File: src/rtl/quad_pkg.sv
// Shared types and phase-decode helpers for the quadrature decoder.
package quad_pkg;

  typedef enum logic [1:0] {
    QUAD_X1 = 2'd0,
    QUAD_X2 = 2'd1,
    QUAD_X4 = 2'd2
  } quad_mode_e;

  typedef logic [1:0] quad_phase_t;  // {A, B}

  typedef enum logic [1:0] {
    NONE    = 2'd0,
    UP      = 2'd1,
    DOWN    = 2'd2,
    ILLEGAL = 2'd3
  } quad_step_e;

  // Successor of a phase in the up direction: 00 -> 10 -> 11 -> 01 -> 00.
  function automatic quad_phase_t quad_next_up(input quad_phase_t p);
    quad_phase_t n;
    case (p)
      2'b00:   n = 2'b10;
      2'b10:   n = 2'b11;
      2'b11:   n = 2'b01;
      default: n = 2'b00;
    endcase
    return n;
  endfunction

  // Classify the move from the previous phase to the current one.
  function automatic quad_step_e quad_decode(input quad_phase_t p, input quad_phase_t s);
    quad_step_e r;
    if (s == p)                    r = NONE;
    else if ((s ^ p) == 2'b11)     r = ILLEGAL;
    else if (s == quad_next_up(p)) r = UP;
    else                           r = DOWN;
    return r;
  endfunction

  // Resolution gate: does this legal transition count in the given mode.
  function automatic logic quad_counts(input quad_mode_e m, input quad_phase_t p,
                                       input quad_phase_t s);
    logic r;
    case (m)
      QUAD_X1: r = ((p == 2'b01) && (s == 2'b00)) || ((p == 2'b00) && (s == 2'b01));
      QUAD_X2: r = (p[1] != s[1]);
      default: r = 1'b1;
    endcase
    return r;
  endfunction

endpackage

File: src/rtl/quad_input_filter.sv
// Synchroniser chain plus stability filter for one asynchronous encoder line.
// The filtered output is always registered, so a change reaches filt_o
// FILT_LEN + 1 cycles after it first appears at the synchroniser output.
module quad_input_filter #(
  parameter int unsigned SYNC_STAGES = 2,
  parameter int unsigned FILT_LEN    = 4
) (
  input  logic clk,
  input  logic nrst,
  input  logic raw_i,
  output logic filt_o
);

  logic [SYNC_STAGES-1:0] sync_q;
  logic                   synced_c;
  logic                   filt_q;
  logic                   filt_d;

  // Metastability chain
  always_ff @(posedge clk) begin
    if (!nrst) sync_q <= '0;
    else       sync_q <= {sync_q[SYNC_STAGES-2:0], raw_i};
  end

  assign synced_c = sync_q[SYNC_STAGES-1];

  generate
    if (FILT_LEN == 0) begin : g_bypass
      assign filt_d = synced_c;
    end else begin : g_filter
      localparam int unsigned CW = $clog2(FILT_LEN + 1);
      logic [CW-1:0] run_q;
      logic [CW-1:0] run_d;

      // Run-length of disagreement; any reversion restarts the run
      always_comb begin
        run_d  = run_q;
        filt_d = filt_q;
        if (synced_c == filt_q) begin
          run_d = '0;
        end else if (run_q == CW'(FILT_LEN)) begin
          filt_d = synced_c;
          run_d  = '0;
        end else begin
          run_d = run_q + CW'(1);
        end
      end

      // Run counter register
      always_ff @(posedge clk) begin
        if (!nrst) run_q <= '0;
        else       run_q <= run_d;
      end
    end
  endgenerate

  // Filtered output register
  always_ff @(posedge clk) begin
    if (!nrst) filt_q <= 1'b0;
    else       filt_q <= filt_d;
  end

  assign filt_o = filt_q;

endmodule

File: src/rtl/quad_decoder.sv
// Quadrature encoder decoder: deglitched A/B phase decode in X1/X2/X4
// resolution with a wrapping position counter, direction, step pulse and
// sticky illegal-transition flag.
// Optional index support is enabled by defining QUAD_INDEX_EN.
module quad_decoder
  import quad_pkg::*;
#(
  parameter int unsigned CNT_W       = 22,
  parameter int unsigned SYNC_STAGES = 2,
  parameter int unsigned FILT_LEN    = 4
) (
  input  logic             clk,
  input  logic             nrst,
  input  logic             quad_a,
  input  logic             quad_b,
  input  logic             quad_z,
  input  logic [1:0]       mode,
  input  logic             clear,
  input  logic             err_clr,
  input  logic             idx_zero,
  input  logic             idx_ack,
  output logic [CNT_W-1:0] count,
  output logic             dir,
  output logic             step,
  output logic             err,
  output logic [CNT_W-1:0] index_pos,
  output logic             index_valid
);

  logic             a_f;
  logic             b_f;
  quad_phase_t      phase_c;
  quad_phase_t      prev_q, prev_d;
  logic             primed_q;
  logic [1:0]       mode_q;
  quad_mode_e       mode_e;
  quad_step_e       dec_c;
  logic [CNT_W-1:0] count_q, count_d;
  logic             dir_q, dir_d;
  logic             step_q, step_d;
  logic             err_q, err_d;
  logic             idx_zero_c;

  quad_input_filter #(.SYNC_STAGES(SYNC_STAGES), .FILT_LEN(FILT_LEN)) u_filt_a (
    .clk(clk), .nrst(nrst), .raw_i(quad_a), .filt_o(a_f)
  );

  quad_input_filter #(.SYNC_STAGES(SYNC_STAGES), .FILT_LEN(FILT_LEN)) u_filt_b (
    .clk(clk), .nrst(nrst), .raw_i(quad_b), .filt_o(b_f)
  );

  assign phase_c = {a_f, b_f};
  assign dec_c   = quad_decode(prev_q, phase_c);
  assign mode_e  = (mode_q == 2'd3) ? QUAD_X4 : quad_mode_e'(mode_q);

`ifdef QUAD_INDEX_EN
  logic             z_f;
  logic             z_prev_q;
  logic             z_rise_c;
  logic [CNT_W-1:0] index_pos_q;
  logic             index_valid_q;

  quad_input_filter #(.SYNC_STAGES(SYNC_STAGES), .FILT_LEN(FILT_LEN)) u_filt_z (
    .clk(clk), .nrst(nrst), .raw_i(quad_z), .filt_o(z_f)
  );

  assign z_rise_c   = z_f & ~z_prev_q;
  assign idx_zero_c = z_rise_c & idx_zero;

  // Index capture of the pre-update count; a capture beats a same-cycle ack
  always_ff @(posedge clk) begin
    if (!nrst) begin
      z_prev_q      <= 1'b0;
      index_pos_q   <= '0;
      index_valid_q <= 1'b0;
    end else begin
      z_prev_q <= z_f;
      if (z_rise_c) begin
        index_pos_q   <= count_q;
        index_valid_q <= 1'b1;
      end else if (idx_ack) begin
        index_valid_q <= 1'b0;
      end
    end
  end

  assign index_pos   = index_pos_q;
  assign index_valid = index_valid_q;
`else
  logic unused_index_inputs;
  assign unused_index_inputs = &{1'b0, quad_z, idx_zero, idx_ack};
  assign idx_zero_c  = 1'b0;
  assign index_pos   = '0;
  assign index_valid = 1'b0;
`endif

  // Next-state: priming, step decode, then index-zero and clear overrides
  always_comb begin
    prev_d  = phase_c;
    count_d = count_q;
    dir_d   = dir_q;
    step_d  = 1'b0;
    err_d   = err_q & ~err_clr;
    if (primed_q) begin
      if (dec_c == ILLEGAL) begin
        err_d = 1'b1;
      end else if ((dec_c != NONE) && quad_counts(mode_e, prev_q, phase_c)) begin
        count_d = (dec_c == UP) ? count_q + CNT_W'(1) : count_q - CNT_W'(1);
        dir_d   = (dec_c == UP);
        step_d  = 1'b1;
      end
    end
    if (clear || idx_zero_c) begin
      count_d = '0;
      dir_d   = dir_q;
      step_d  = 1'b0;
    end
  end

  // State registers; the first cycle after reset only loads prev
  always_ff @(posedge clk) begin
    if (!nrst) begin
      prev_q   <= 2'b00;
      primed_q <= 1'b0;
      mode_q   <= 2'd0;
      count_q  <= '0;
      dir_q    <= 1'b0;
      step_q   <= 1'b0;
      err_q    <= 1'b0;
    end else begin
      prev_q   <= prev_d;
      primed_q <= 1'b1;
      mode_q   <= mode;
      count_q  <= count_d;
      dir_q    <= dir_d;
      step_q   <= step_d;
      err_q    <= err_d;
    end
  end

  assign count = count_q;
  assign dir   = dir_q;
  assign step  = step_q;
  assign err   = err_q;

endmodule
File: config.mk
export PLATFORM = ihp-sg13g2
export DESIGN_NAME = quad_decoder
export DESIGN_NICKNAME = d
export VERILOG_FILES = /design/src/rtl/quad_pkg.sv /design/src/rtl/quad_input_filter.sv /design/src/rtl/quad_decoder.sv
export SDC_FILE = /design/constraint.sdc
export NUM_CORES = 1
export LEC_CHECK = 0
export BUFFER_PORTS_ARGS = -buffer_cell sg13g2_buf_2
export CAP_MARGIN = 15
export CORE_ASPECT_RATIO = 0.5
export CORE_UTILIZATION = 50
export CTS_BUF_LIST = sg13g2_buf_16
export CTS_CLUSTER_SIZE = 4
export DETAILED_ROUTE_END_ITERATION = 16
export PLACE_DENSITY = 0.77
export SYNTH_ARGS = -nofsm -noshare
export SYNTH_HDL_FRONTEND = slang
export SYNTH_HIERARCHICAL = 1
export SYNTH_SLANG_ARGS = --single-unit
File: constraint.sdc
create_clock -name clk -period 1.25 [get_ports clk]
set_input_delay 0.0625 -clock clk [delete_from_list [all_inputs] [get_ports clk]]
set_output_delay 0.0625 -clock clk [all_outputs]
set_load 0.01 [all_outputs]
==> results.cfg, run 1 <==
[outcome]
status = finished with violations
violations = setup timing

[logic_synthesis]
netlist.top_cell.by_area = dfrbpq_1
ys_ff_latch = 42
ys_seq_area_share_pct = 45.74
syn-instance-count = 286
netlist_area_sq_mm = 0.004498
synthFlopType = dfrbpq_1
yosysTopAreaCellShare_pct = 45.74
yosys_warnings = 5
synth.area.top_cells = dfrbpq_1 46%, buf_1 5.0%, nor2_1 4.7%
avgSynthCellArea_sq_um = 15.73
post_synth_num_cell_types = 35

[cells_and_area]
area_growth_pct = 45.83
utilization_pct = 76.49
diodes = 0
nets = 457
drive_above_1_share_pct = 26.89

[clock_tree]
path_clk_slew_ps = 20
root_buffer = buf_16
clockBufferDepth = 2
h-tree-depth = 3
clk_latency_ps = 170
clock_sinks = 42
cts_buffers = 9
cts_tree = done
postCtsHoldBufs = 0

[setup_path]
rrSetupSlack_ps = -130
critPathLaunch = u_filt_a/filt_o
crit_path_start_kind = flip-flop
critPathRequiredTime_ps = 1280
r2r_start = u_filt_a/filt_o
cp_common_cell = o21ai_1
rr_worst_depth = 9
r2r_end = count[6]
critPathKind = flip-flop to flip-flop
cp_slowest_cell = dfrbpq_2
cp-end-kind = flip-flop
endpoint = count[6]
critical-path-max-stage-delay_ps = 210
critPathArrivalTime_ps = 1410
crit_chain = xnor2_1 > buf_2 > buf_1 > o21ai_1 > buf_4 > nor4_2 > o21ai_1 > xor2_1 > nor2_1
cp_max_fo = 4

[floorplan]
rows = 17
nWellTaps = 0
ioPinCount = 59
core_area_sq_mm = 0.008575
die_width_um = 169.1
start_util_pct = 52.45
die-height_um = 102.1
dieArea_sq_mm = 0.01726

[power]
p_leak_nw = 184.3
ir_drop_v = 0.009054
p_sw_share_pct = 14.97
power.switching_w = 0.0005131
powerDensity_mw_per_mm2 = 522.4
p_comb_share_pct = 2.1
clockPowerShare_pct = 44.2
internal-power_w = 0.002913
pwr-share-seq_pct = 53.7

[global_routing]
grt-ovfl-total = 0
grt_use_metal2_pct = 20.33
grt_pass1_wl_um = 14880
grt-busiest-layer = Metal2
gr-usage-metal3_pct = 10.98
grt_max_degree = 9
use_metal4_pct = 0
grt_use_total_pct = 7.553
grt_pass1_vias = 2360
antenna_found_initial = 0

[timing]
drv_fanout = 0
tightest_slew_ps = 248.7
relSlewSlack_pct = 90.08
period_share_pct = 110.2
hold_viol = 0
slew_violations = 0
finalCriticalPeriod_ps = 1378
fin_ws_ps = -128.0
setup_viol_count_final = 13
fmax_mhz = 725.7
skew_ps = 7.451
rsz0062_at_grt = true

[route]
ant_nets = 0
drc = 0
dr.pass1.iters = 4
drtIter0Drc = 295
vias_per_cell = 5.636
num_vias = 2536
wl_per_cell_um = 23.06
wirelength_um = 10380

[place]
gp_congestion = 0.5182
numPortBuffers = 32
preCtsSetupSlack_ps = -82.30
dp_hpwl_um = 7004

[run]
drv_cap = 0

[min_path]
hp-class = input port to flip-flop
hold_start = quad_a
==> area by class of cell <==
| cell class | count | area, sq um |
|---|---|---|
| Fill cell | 330 | 2016 |
| Tie cell | 65 | 471.7 |
| Multi-Input combinational cell | 198 | 2288 |
| Timing Repair Buffer | 121 | 1237 |
| Clock buffer | 9 | 408.2 |
| Inverter | 9 | 48.99 |
| Clock inverter | 6 | 32.66 |
| Sequential cell | 42 | 2072 |
==> layer usage <==
layer | routed length (um) | vias up
Metal1 | - | 1262
Metal2 | 5480 | 1140
Metal3 | 4096 | 134
Metal4 | 799 | 0
Metal5 | 0 | -
==> cells in the mapped netlist (3+ instances only) <==
master    count
dfrbpq_1     42
buf_1        31
nor2_1       29
a21oi_1      17
and2_1       17
nand3_1      14
xnor2_1      14
xor2_1       12
nor3_1       11
nand4_1      10
o21ai_1      10
inv_1         9
nor4_1        9
nand2b_1      7
and3_1        6
nand2_1       6
and4_1        5
or3_1         5
mux2_1        3
nand3b_1      3
tiehi         3
==> repair_timing <==
action	CTS	global route
pin swaps	23	37
endpoints found under the setup margin	15	21
setup buffers	12	19
resized for setup	14	47
==> power groups by stage <==
stage,sequential [W],clock [W],combinational (W)
floorplan,0.00185,0,0.0000595
global placement,0.00185,0,0.0000615
detailed placement,0.00185,0,0.0000635
CTS,0.00184,0.00153,0.0000643
global route,0.00184,0.00159,0.0000837
finish,0.00184,0.00151,0.0000732
==> worst max-delay path, delay by kind of cell, from the launching register on <==
kind,cells,cell delay (ps)
AOI/OAI and AO/OA,2,210
xor gates and xnor gates,2,310
buffers and inverters,3,340
DFF,1,210
and+or+nand+nor,2,190
==> layout by cell type (no fill, tap or decap), types with 3 or more instances in the layout <==
cell type / instances
nor3_1: 6
nor2_2: 5
nand3b_1: 3
or3_1: 4
nor2_1: 24
xnor2_1: 14
nand2_1: 4
tiehi: 42
nor4_2: 8
mux2_1: 3
xor2_1: 12
nand4_1: 10
nand2_2: 4
buf_8: 12
nand2b_1: 7
buf_1: 57
and3_1: 6
a21oi_2: 11
and4_1: 5
dfrbpq_1: 34
buf_4: 6
nand3_1: 14
tielo: 23
inv_1: 15
dfrbpq_2: 8
a21oi_1: 7
nor3_2: 7
buf_16: 10
and2_1: 17
nor4_1: 3
buf_2: 45
o21ai_1: 10
==> worst min-delay path by stage <==
stage	endpoint	cells after the start
after floorplan	primed_q	0
after global placement	u_filt_a/sync_q[0]	2
after detailed placement	u_filt_a/sync_q[0]	2
after CTS	u_filt_b/sync_q[0]	2
after global routing	u_filt_a/sync_q[0]	2
final	u_filt_a/sync_q[0]	2
==> flip-flops by register name, indices dropped and copies added, names as in the netlist, 2 cells and up <==
name and cells:
u_filt_a/g_filter.run_q 3, u_filt_a/sync_q 2, mode_q 2, u_filt_b/g_filter.run_q 3, count 22, prev_q 2
u_filt_b/sync_q 2
==> cell families after synthesis <==
| logic type | Yosys count | share of synthesized area (%) |
|---|---|---|
| AND/OR/NAND/NOR | 138 | 30.54 |
| flip-flops | 42 | 45.74 |
| buffers and inverters | 42 | 6.817 |
| AO/OA/AOI/OAI | 31 | 6.656 |
| XOR/XNOR | 26 | 8.390 |
| other | 4 | 0.6454 |
| multiplexers | 3 | 1.210 |
==> through the flow <==
stage               area [sq um]  hold WS [ps]  TNS, ps  instances  power [W]
floorplan                   4950         94.73   -82.12        347   0.001910
global placement            5474         217.3   -139.2        406   0.001913
detailed placement          5474         219.6   -485.9        406   0.001915
CTS                         6104         38.19   -319.9        433   0.003436
global route                6559         37.77    -2728        450   0.003515
finish                      6559         51.19   -920.4        450   0.003426
No activity file was read; power rests on OpenSTA's default activity.
==> run 2, diff against run 1 <==
CORE_UTILIZATION = 55   (was 50)
CTS_CLUSTER_DIAMETER = 100   (was not set)
PLACE_DENSITY = 0.8   (was 0.77)
clock period = 1.5 ns   (was 1.25 ns; I/O delays follow)
==> results.cfg, run 2 (synthesized netlist as in run 1, its figures left out) <==
[outcome]
status = complete, no violations

[timing]
skew_ps = 4.080
drv_fanout = 0
slew_violations = 0
relSlewSlack_pct = 88.40
tightest_slew_ps = 290.8
setup_viol_count_final = 0
hold_viol = 0
final.setup.tns_ps = 0
fmax_mhz = 723.6
period_share_pct = 92.13
finalCriticalPeriod_ps = 1382
rsz0062_at_grt = false

[clock_tree]
root_buffer = buf_16
cts_tree = done
clk_latency_ps = 160
clockBufferDepth = 2
clock_sinks = 42
cts_buffers = 9
path_clk_slew_ps = 20
h-tree-depth = 3

[setup_path]
cp_top_family = simple AND/OR/NAND/NOR gates
cp_num_buf_inv = 1
critical-path-max-stage-delay_ps = 260
rrSetupSlack_ps = 120
critPathArrivalTime_ps = 1410
critPathKind = flip-flop to flip-flop
cp_slowest_cell = dfrbpq_1
cp-end-kind = flip-flop
crit_chain = xor2_1 > a21oi_1 > nor3_2 > buf_8 > nand4_1 > and3_1 > nor3_1
critPathRequiredTime_ps = 1520
crit_path_start_kind = flip-flop
cp_max_fo = 7

[floorplan]
ioPinCount = 59
die_width_um = 162.9
core_area_sq_mm = 0.007693
rows = 16
die-height_um = 98.95
dieArea_sq_mm = 0.01612
nWellTaps = 0
start_util_pct = 58.47

[power]
powerDensity_mw_per_mm2 = 496.4
ir_drop_v = 0.007765
p_leak_nw = 162.2

[route]
num_vias = 2150
drtIter0Drc = 185
vias_per_cell = 5.457
dr.pass1.iters = 4
wl_per_cell_um = 21.58
ant_nets = 0
wirelength_um = 8502
drc = 0

[cells_and_area]
diodes = 0
layout_common_cells = 42 x dfrbpq_1, 42 x tiehi, 38 x buf_2, 28 x nor2_1, 25 x buf_1
largest_register_ffs = 22
nets = 401
final_cell_area_sq_mm = 0.005721
nFillCells = 330
drive_above_1_share_pct = 16.24
area_growth_pct = 27.19

[place]
dpl_cell_area_sq_mm = 0.005222
gp_congestion = 0.5202
dp_hpwl_um = 6581
numPortBuffers = 32

[global_routing]
grt_pass1_wl_um = 13730
grt_max_degree = 9
grt-ovfl-total = 0
antenna_found_initial = 0
grt_pass1_vias = 2103
grt_use_total_pct = 7.594

[min_path]
hp-class = input port to flip-flop

[run]
drv_cap = 0
==> run 2: cell count changes in the layout (fill, tap and decap cells not counted), moves of 5 or more <==
cell / previous run / this run
dfrbpq_1: 34 / 42
buf_1: 57 / 25
dfrbpq_2: 8 / 0
buf_2: 45 / 38
nor4_2: 8 / 3
buf_8: 12 / 2
buf_4: 6 / 0
a21oi_1: 7 / 17
nor4_1: 3 / 8
a21oi_2: 11 / 1
==> run 2: stage by stage <==
| step | cells | setup slack, ps | total power [W] | util (%) | hold WS [ps] |
|---|---|---|---|---|---|
| floorplan | 347 | 129.9 | 0.001591 | - | 107.2 |
| global placement | 375 | 134.2 | 0.001594 | 67.88 | 229.9 |
| detailed placement | 375 | 100.8 | 0.001596 | 67.88 | 233.5 |
| CTS | 390 | 79.28 | 0.002852 | 73.61 | 56.72 |
| global route | 394 | 9.930 | 0.002913 | 74.36 | 60.41 |
| finish | 394 | 118.1 | 0.002840 | 74.36 | 69.35 |
==> run 2: worst paths after layout <==
kind / cells after the start / start / to
setup / recovery: 7 / u_filt_a/filt_o / count[18]
setup reg to reg: 7 / u_filt_a/filt_o / count[18]
hold reg to reg: 1 / u_filt_b/sync_q[0] / u_filt_b/sync_q[1]
hold / removal: 2 / quad_b / u_filt_b/sync_q[0]
==> run 2: repair_timing <==
item                                   CTS  global route
gates resized for setup                  0             7
setup endpoints to repair                0            13
hold buffers                             0             0
setup buffers                            0             4
endpoints found under the hold margin    0             0
==> run 2: power by group <==
part / internal [W] / switching (W)
Clock: 0.000883 / 0.000366
Combinational: 0.0000154 / 0.0000435
Sequential: 0.00153 / 0.00000403
Total: 0.00243 / 0.000413
==> run 2: cell type report <==
cell class / count / area (sq um) / area share (%)
clock buffers: 9 / 408.2 / 7.136
inverters: 9 / 48.99 / 0.8563
clock inverters: 6 / 32.66 / 0.5709
tie cells: 65 / 471.7 / 8.246
repair buffers: 65 / 573.4 / 10.02
multi-input cells: 198 / 2128 / 37.20
flip-flops and latches: 42 / 2058 / 35.97
==> run 2: metal layers <==
metal	up-vias	GRT usage (%)	routed length [um]
Metal3	74	11.11	3576
Metal5	-	0	0
Metal2	936	20.58	4589
Metal1	1140	-	-
Metal4	0	0	336
